File: src/rtl/fc_pkg.sv
// rtl/fc_pkg.sv - shared FP32 field constants, state encodings and clogb2 for the argmax block
package fc_pkg;

  localparam int SIGN_BIT = 31;
  localparam int EXP_MSB  = 30;
  localparam int EXP_LSB  = 23;
  localparam int MAN_MSB  = 22;

  localparam logic [31:0] FP32_ZERO = 32'h0000_0000;

  typedef enum logic [1:0] {
    ST_IDLE  = 2'd0,
    ST_ACCUM = 2'd1,
    ST_DONE  = 2'd2
  } state_t;

  // Bits needed to hold indices 0..n-1; never less than one bit.
  function automatic int clogb2(input int n);
    int r;
    r = 1;
    for (int i = 1; i < 32; i++) begin
      if (((n - 1) >> i) != 0) begin
        r = i + 1;
      end
    end
    return r;
  endfunction

endpackage

File: src/rtl/fp32_gt.sv
// rtl/fp32_gt.sv - combinational FP32 strict greater-than with NaN-aware ordering
module fp32_gt
  import fc_pkg::*;
(
  input  logic [31:0] a,
  input  logic [31:0] b,
  output logic        a_gt_b
);

  logic        w_a_nan;
  logic        w_b_nan;
  logic [30:0] w_a_mag;
  logic [30:0] w_b_mag;

  assign w_a_nan = (&a[EXP_MSB:EXP_LSB]) && (|a[MAN_MSB:0]);
  assign w_b_nan = (&b[EXP_MSB:EXP_LSB]) && (|b[MAN_MSB:0]);
  assign w_a_mag = a[EXP_MSB:0];
  assign w_b_mag = b[EXP_MSB:0];

  // NaN never wins but always loses; +/-0 are equal; otherwise sign-magnitude order
  always_comb begin
    a_gt_b = 1'b0;
    if (w_a_nan) begin
      a_gt_b = 1'b0;
    end else if (w_b_nan) begin
      a_gt_b = 1'b1;
    end else if ((w_a_mag == 31'd0) && (w_b_mag == 31'd0)) begin
      a_gt_b = 1'b0;
    end else if (a[SIGN_BIT] != b[SIGN_BIT]) begin
      a_gt_b = ~a[SIGN_BIT];
    end else if (!a[SIGN_BIT]) begin
      a_gt_b = (w_a_mag > w_b_mag);
    end else begin
      a_gt_b = (w_a_mag < w_b_mag);
    end
  end

endmodule

File: src/rtl/fc_argmax.sv
// rtl/fc_argmax.sv - streaming argmax over one frame of FP32 fully-connected outputs
module fc_argmax
  import fc_pkg::*;
#(
  parameter int NUM_CLASSES = 10,
  parameter int DATA_WIDTH  = 32
) (
  input  logic                          clk,
  input  logic                          resetn,
  input  logic                          valid_in,
  input  logic [DATA_WIDTH-1:0]         data_in,
  output logic                          ready_in,
  output logic [clogb2(NUM_CLASSES)-1:0] class_out,
  output logic [DATA_WIDTH-1:0]         max_out,
  output logic                          valid_out,
  input  logic                          ack,
  output logic                          drop
);

  localparam int            CW   = clogb2(NUM_CLASSES);
  localparam logic [CW-1:0] LAST = CW'(NUM_CLASSES - 1);

  state_t                r_state;
  state_t                w_next;
  logic [CW-1:0]         r_cnt;
  logic [CW-1:0]         r_class;
  logic [DATA_WIDTH-1:0] r_max;
  logic                  r_valid;
  logic                  r_ready;
  logic                  r_drop;

  logic                  w_accept;
  logic                  w_last;
  logic                  w_gt;

  assign w_accept = valid_in && r_ready;
  assign w_last   = (r_cnt == LAST);

  fp32_gt u_gt (
    .a      (data_in),
    .b      (r_max),
    .a_gt_b (w_gt)
  );

  // State register
  always_ff @(posedge clk) begin
    if (resetn) begin
      r_state <= ST_IDLE;
    end else begin
      r_state <= w_next;
    end
  end

  // Next-state: first feature opens a frame, last one closes it, ack releases the result
  always_comb begin
    w_next = r_state;
    case (r_state)
      ST_IDLE: begin
        if (w_accept) begin
          w_next = ST_ACCUM;
        end
      end
      ST_ACCUM: begin
        if (w_accept && w_last) begin
          w_next = ST_DONE;
        end
      end
      ST_DONE: begin
        if (ack) begin
          w_next = ST_IDLE;
        end
      end
      default: w_next = ST_IDLE;
    endcase
  end

  // Datapath: running best, feature counter, registered handshake outputs and sticky drop
  always_ff @(posedge clk) begin
    if (resetn) begin
      r_cnt   <= '0;
      r_class <= '0;
      r_max   <= FP32_ZERO;
      r_valid <= 1'b0;
      r_ready <= 1'b1;
      r_drop  <= 1'b0;
    end else begin
      r_ready <= (w_next != ST_DONE);
      r_valid <= (w_next == ST_DONE);
      if (valid_in && !r_ready) begin
        r_drop <= 1'b1;
      end
      if (w_accept) begin
        if (r_state == ST_IDLE) begin
          r_class <= '0;
          r_max   <= data_in;
          r_cnt   <= CW'(1);
        end else if (r_state == ST_ACCUM) begin
          if (w_gt) begin
            r_class <= r_cnt;
            r_max   <= data_in;
          end
          r_cnt <= w_last ? '0 : r_cnt + CW'(1);
        end
      end
    end
  end

  assign ready_in  = r_ready;
  assign valid_out = r_valid;
  assign class_out = r_class;
  assign max_out   = r_max;
  assign drop      = r_drop;

endmodule

File: config.mk
export PLATFORM = asap7
export DESIGN_NAME = fc_argmax
export DESIGN_NICKNAME = d
export VERILOG_FILES = /design/src/rtl/fc_pkg.sv /design/src/rtl/fp32_gt.sv /design/src/rtl/fc_argmax.sv
export SDC_FILE = /design/constraint.sdc
export NUM_CORES = 1
export LEC_CHECK = 0
export ABC_AREA = 1
export BUFFER_PORTS_ARGS = -buffer_cell BUFx2_ASAP7_75t_R
export CORE_ASPECT_RATIO = 1.25
export CORE_MARGIN = 1
export CORE_UTILIZATION = 58
export CORNER = TC
export DETAILED_ROUTE_END_ITERATION = 8
export PLACE_DENSITY_LB_ADDON = 0.08
export SETUP_SLACK_MARGIN = 2.0
export SYNTH_ARGS = -nofsm -noshare
export SYNTH_HDL_FRONTEND = slang
export SYNTH_SLANG_ARGS = --single-unit
File: constraint.sdc
# times in ps, capacitances in fF
create_clock -name clk -period 438 [get_ports clk]
set_input_delay 21.9 -clock clk [delete_from_list [all_inputs] [get_ports clk]]
set_output_delay 21.9 -clock clk [all_outputs]
set_load 1 [all_outputs]
==> results.toml, run 1 <==
[run_status]
outcome = "finished, final reports clean"

[cells_and_area]
postLayoutCellArea_sq_um = 64.34
area_delta_synth_final_pct = 16.19
fillCellCount = 552
nets = 582
multi_input_area_sq_um = 36.48
finish.utilization = 0.6852
drive_above_1_share = 0.3473
num_antenna_cells = 0
seqCellArea_sq_um = 12.83

[die]
design.core.area_sq_um = 93.90
io_pins = 75
die_area_sq_um = 138.8
die_w_um = 10.74
rows = 40
chipHeight_um = 12.92
initial_core_util = 0.5898

[setup_path]
end_kind = "flip-flop"
cp.arrival_ps = 419
crit_family = "simple AND/OR/NAND/NOR gates"
cp_num_buf_inv = 2
required_ps = 482
cp_common_cell = "AOI21x1"
crit_path_top_delay_cell = "DFFHQNx1"
cp_max_fo = 21
slowest_delay_ps = 77
critical_path.cell_chain = "NOR2x1, NOR2x1, NAND2x1, NOR3x1, AOI21x1, INVx2, NOR2x1, NAND2x1, AOI21x1, AOI21x1, OAI21x1, BUFx3, NAND3x1, AOI21x1"
path_class = "flip-flop to flip-flop"
startpoint_type = "flip-flop"

[sta]
drv_slew = 0
holdWs_ps = 3.791
fin_crit_ps = 375.2
rsz0062_at_grt = "false"
max_slew_margin = 0.3945
clock.fmax_mhz = 2665
setup_violations = 0
worst_clock_skew_ps = 3.539
tns_ps = 0
setup_ws_ps = 62.75
period_share = 0.8567
worst_slew_pin_slew_ps = 193.8
hold_viol = 0

[placed_design]
dp_slack_ps = 67.16
postPlaceCellArea_sq_um = 61.12
dp_hpwl_um = 820.6
gp_congestion = 0.5750
io_buffers = 74

[clock_tree]
clock-sinks = 44
clkLatencyLatePin_ps = 58
cts_tree = "done"
cts-root-buf = "BUFx4"
cts_buffer_depth = 2
cts_made_buffers = 5
clk_pin_slew_ps = 27
cts_max_level = 2
postCtsResizedCells = 0
cts_setup_buffers = 0

[drt]
dr.pass1.iters = 3
ant_nets = 0
wl_m3_um = 561
vias = 4109
drt_iter0_markers = 36
wl_m4_um = 71
drc = 0
routed_wl_um = 1070
wl_m2_um = 407
drt-vias-per-instance = 6.553
wire_per_inst_um = 1.707

[global_route]
use_m2 = 0.2095
grt_use_total = 0.09867
grt_max_degree = 42
grt_util_m4 = 0.02445
grt_pass1_vias = 4041
grt_most_used_layer = "M3"
overflow = 0
use_m3 = 0.2194
grt_first_pass_wirelength_um = 1789

[synth]
netlist_instances = 453
synth-seq-cells = 44
yosys_warnings = 1
netlist_area_sq_um = 55.38
synth_area_per_cell_sq_um = 0.1222
syn_nets = 489
yosysSeqAreaShare = 0.2317
synth.distinct_cells = 33

[power_and_ir_drop]
leakagePower_nw = 50.51
ir_drop_mv = 2.341
p_per_area_nw_per_um2 = 5215

[hold_path]
hold_class = "primary input to flip-flop"

[flow_run]
cap_violations = 0
sequential cells by signal, summed over array words and instances (netlist names):
register / count
class_out: 4
drop: 1
max_out: 32
r_cnt: 4
r_state: 2
ready_in: 1
worst register-to-register path, stage by stage, from the launching register on:
cell and delay (ps):
DFFHQNx1 77, NOR2x1 28, NOR2x1 19, NAND2x1 17, NOR3x1 15, AOI21x1 22, INVx2 11, NOR2x1 13
NAND2x1 15, AOI21x1 17, AOI21x1 13, OAI21x1 16, BUFx3 56, NAND3x1 28, AOI21x1 16
cells by family (layout without fill, tap and decap cells):
logic type	Yosys count	after routing	synth area share
adder cells (fa/ha/maj)	6	6	0.01474
buffers and inverters	98	192	0.1095
XOR/XNOR	20	20	0.05793
flip-flops	44	44	0.2317
AND/OR/NAND/NOR	166	166	0.3386
AO/OA/AOI/OAI	119	119	0.2475
area by class of cell:
cell class              instances  share of cell area
well taps                      80             0.03626
inverters                      73             0.05393
flip-flops and latches         44              0.1994
clock buffers                   8             0.01609
multi-input cells             311              0.5670
repair buffers                111              0.1274
cell usage after synthesis (all sizes together):
cell type  number  area share
NOR3            4       0.014
XOR2           20       0.058
OR3             2      0.0032
NOR2           32       0.052
AOI21          54        0.11
DFFHQN         44        0.23
OAI22           2      0.0053
NAND3          38        0.11
AND5            2      0.0042
AND3            9       0.016
OR4             7       0.013
BUF            25       0.047
NAND2          45       0.078
INV            73       0.062
OAI21          53        0.11
AO21            9       0.014
MAJ             6       0.015
AOI22           1      0.0026
AND2           16       0.025
AND4           11       0.020
per-layer routing:
metal  vias up  share of wire
M5           0          0.027
M6           0              0
M7           -              0
M3         180           0.52
M1        1667              -
M4          42          0.066
M2        2220           0.38
placed cells by master, fill, tap and decap left out:
| cell | Yosys | routed |
|---|---|---|
| BUFx3 | 3 | 7 |
| BUFx4f | 2 | 1 |
| AOI22x1 | 1 | 1 |
| OR4x1 | 7 | 7 |
| NAND2x1 | 38 | 38 |
| NAND2x2 | 7 | 7 |
| OAI21x1 | 53 | 53 |
| NOR3x1 | 3 | 3 |
| OAI22x1 | 2 | 2 |
| AND3x1 | 8 | 8 |
| NOR2x1 | 31 | 31 |
| INVx3 | 1 | 1 |
| AO21x1 | 9 | 9 |
| AOI21x1 | 54 | 54 |
| BUFx10 | 0 | 2 |
| NOR2x2 | 1 | 1 |
| BUFx4 | 0 | 5 |
| AND3x4 | 1 | 1 |
| OR3x1 | 2 | 2 |
| NAND3x1 | 37 | 37 |
| XOR2x2 | 20 | 20 |
| AND4x1 | 11 | 11 |
| NAND3x2 | 1 | 1 |
| AND5x1 | 2 | 2 |
| NOR3x2 | 1 | 1 |
| AND2x2 | 16 | 16 |
| MAJx2 | 4 | 4 |
| DFFHQNx1 | 44 | 44 |
| INVx1 | 56 | 55 |
| BUFx2 | 11 | 104 |
| MAJx3 | 2 | 2 |
| INVx2 | 16 | 17 |
what timing repair did:
action | 4_1_cts | 5_1_grt
hold buffers | 30 | 0
endpoints found under the hold margin | 30 | 0
endpoints found under the setup margin | 0 | 0
power by group:
| group | leakage [nW] | switching (mW) | total [mW] | internal [mW] |
|---|---|---|---|---|
| Clock | 1.35 | 0.0415 | 0.0855 | 0.0440 |
| Sequential | 9.82 | 0.00914 | 0.135 | 0.126 |
| Combinational | 39.3 | 0.0672 | 0.115 | 0.0477 |
through the flow:
step	instances	total power [mW]
global placement	589	0.2499
detailed placement	589	0.2510
finish	627	0.3356
global route	627	0.3456
floorplan	453	0.2308
CTS	627	0.3363
worst paths after layout:
path / startpoint / endpoint / slack [ps] / depth (start not counted)
worst min register to register: class_out[2] / class_out[2] / 63 / 3
worst max-delay path: max_out[30] / max_out[22] / 63 / 14
worst min-delay path: data_in[29] / max_out[29] / 4 / 3
worst max register to register: max_out[30] / max_out[22] / 63 / 14
(Power assumes the default switching activity.)
==> run 2: changes to the inputs <==
--- a/config.mk
+++ b/config.mk
@@ -7,9 +7,11 @@
 export LEC_CHECK = 0
 export ABC_AREA = 1
 export BUFFER_PORTS_ARGS = -buffer_cell BUFx2_ASAP7_75t_R
+export CELL_PAD_IN_SITES_DETAIL_PLACEMENT = 0
+export CELL_PAD_IN_SITES_GLOBAL_PLACEMENT = 2
 export CORE_ASPECT_RATIO = 1.25
 export CORE_MARGIN = 1
-export CORE_UTILIZATION = 58
+export CORE_UTILIZATION = 36
 export CORNER = TC
 export DETAILED_ROUTE_END_ITERATION = 8
 export PLACE_DENSITY_LB_ADDON = 0.08
==> results.toml, run 2 (synthesis gave the netlist of run 1 again) <==
[run_status]
outcome = "finished, final reports clean"

[clock_tree]
postCtsResizedCells = 0
cts-root-buf = "BUFx4"
cts_max_level = 2
cts_buffer_depth = 2
clock-sinks = 44
clk_pin_slew_ps = 30
cts_made_buffers = 5
clkLatencyLatePin_ps = 60
cts_tree = "done"

[power_and_ir_drop]
clockPowerShare = 0.312
p_per_area_nw_per_um2 = 5562
p_sw_mw = 0.1234
pwr-share-seq = 0.370
internal_power_mw = 0.2416
swShare = 0.3381
leakagePower_nw = 51.62
ir_drop_mv = 2.395
comb_power_share = 0.318

[cells_and_area]
fillCellCount = 843
postLayoutCellArea_sq_um = 65.64
final_cell_count_no_fill = 651
final_common_cell = "BUFx2"
largest_reg_flops = 32
nets = 584
area_delta_synth_final_pct = 18.54
drive_above_1_share = 0.3497
final_cell_mix = "BUFx2, INVx1, AOI21x1"
num_antenna_cells = 0

[die]
io_pins = 75
initial_core_util = 0.3651
rows = 51
chipHeight_um = 15.87
design.core.area_sq_um = 151.7
die_area_sq_um = 207.7
die_w_um = 13.09

[sta]
clock.fmax_mhz = 2738
setup_violations = 0
setup_ws_ps = 72.72
max_slew_margin = 0.3625
drv_slew = 0
worst_slew_pin_slew_ps = 204.0
tns_ps = 0
rsz0062_at_grt = "false"
hold_viol = 0
period_share = 0.8340
worst_clock_skew_ps = 4.987
holdWs_ps = 2.281
fin_crit_ps = 365.3

[setup_path]
cp_num_buf_inv = 1
required_ps = 482
startpoint_type = "flip-flop"
critPathLaunch = "max_out[25]"
crit_family = "simple AND/OR/NAND/NOR gates"
end_kind = "flip-flop"
slowest_delay_ps = 71
path_class = "flip-flop to flip-flop"
cp.arrival_ps = 409
critical_path.cell_chain = "XOR2x2, NAND2x2, NOR2x2, NAND3x2, NOR2x1, OAI21x1, NAND2x1, AOI21x1, AOI21x1, OAI21x1, BUFx3, NAND3x1, AOI21x1"
rr_startpoint = "max_out[25]"
cp_common_cell = "AOI21x1"
crit_path_top_delay_cell = "DFFHQNx1"
cp_max_fo = 14

[flow_run]
cap_violations = 0

[drt]
ant_nets = 0
drt-vias-per-instance = 6.209
dr.pass1.iters = 3
drc = 0
drt_iter0_markers = 53
wire_per_inst_um = 1.862
vias = 4042
routed_wl_um = 1212

[placed_design]
postPlaceCellArea_sq_um = 61.82
dp_cells = 611
gp_congestion = 0.5380
dp_slack_ps = 75.99
io_buffers = 74
dp_hpwl_um = 930

[global_route]
grt_max_degree = 42
overflow = 0
grt_first_pass_wirelength_um = 1962
grt_use_total = 0.07482
grt_pass1_vias = 4074

[hold_path]
hold_path_startpoint = "data_in[29]"
hold_class = "primary input to flip-flop"
-- run 2: cell types whose count changed in the layout (fill, tap and decap cells not counted) --
cell / before / now
BUFx2: 104 / 106
BUFx10: 2 / 0
BUFx3: 7 / 6
BUFx24: 0 / 2
INVx5: 0 / 1
BUFx6f: 0 / 1
BUFx4f: 1 / 0
-- run 2: stage by stage --
stage | util | power, mW
final | 0.4327 | 0.3651
after CTS | 0.4327 | 0.3694
after floorplan | - | 0.2308
after detailed placement | 0.4075 | 0.2533
after global placement | 0.4075 | 0.2528
after global routing | 0.4327 | 0.3782
-- run 2: routing by layer --
metal  vias to the layer above  wire length (um)  share of wire  global-route usage
M3                         130               653           0.54              0.1692
M5                           0                47          0.039             0.02076
M2                        2189               451           0.37              0.1524
M1                        1671                 -              -                   -
M7                           -                 0              0                   0
M6                           0                 0              0                   0
M4                          52                59          0.049             0.01704
-- run 2: worst min-delay path, cell delays in order --
cell and delay, ps:
BUFx2 25, NAND3x1 20, AOI21x1 10
-- run 2: area by class of cell --
cell class | instances | area, sq um | share of cell area
multi-input cells | 311 | 36.48 | 0.5558
clock buffers | 7 | 1.385 | 0.02110
clock inverters | 1 | 0.1021 | 0.001555
repair buffers | 113 | 8.398 | 0.1279
well taps | 102 | 2.974 | 0.04531
flip-flops and latches | 44 | 12.83 | 0.1955
inverters | 73 | 3.470 | 0.05287
-- run 2: path summary, 6_finish.rpt --
check	end	slack, ps	cells after the start
setup reg to reg	max_out[17]	73	13
hold reg to reg	class_out[2]	64	3
setup / recovery	max_out[17]	73	13
hold / removal	max_out[29]	2	3
-- run 2: timing repair --
action	CTS	global route
hold buffers	32	0
setup buffers	0	0
hold endpoints to repair	32	0
-- run 2: power by group through the flow --
stage,Clock [mW],Sequential [mW],Combinational (mW)
2_1_floorplan,0,0.139,0.0921
3_3_place_gp,0,0.140,0.113
3_5_place_dp,0,0.140,0.113
4_1_cts,0.116,0.135,0.118
5_1_grt,0.119,0.136,0.123
6_report,0.114,0.135,0.116
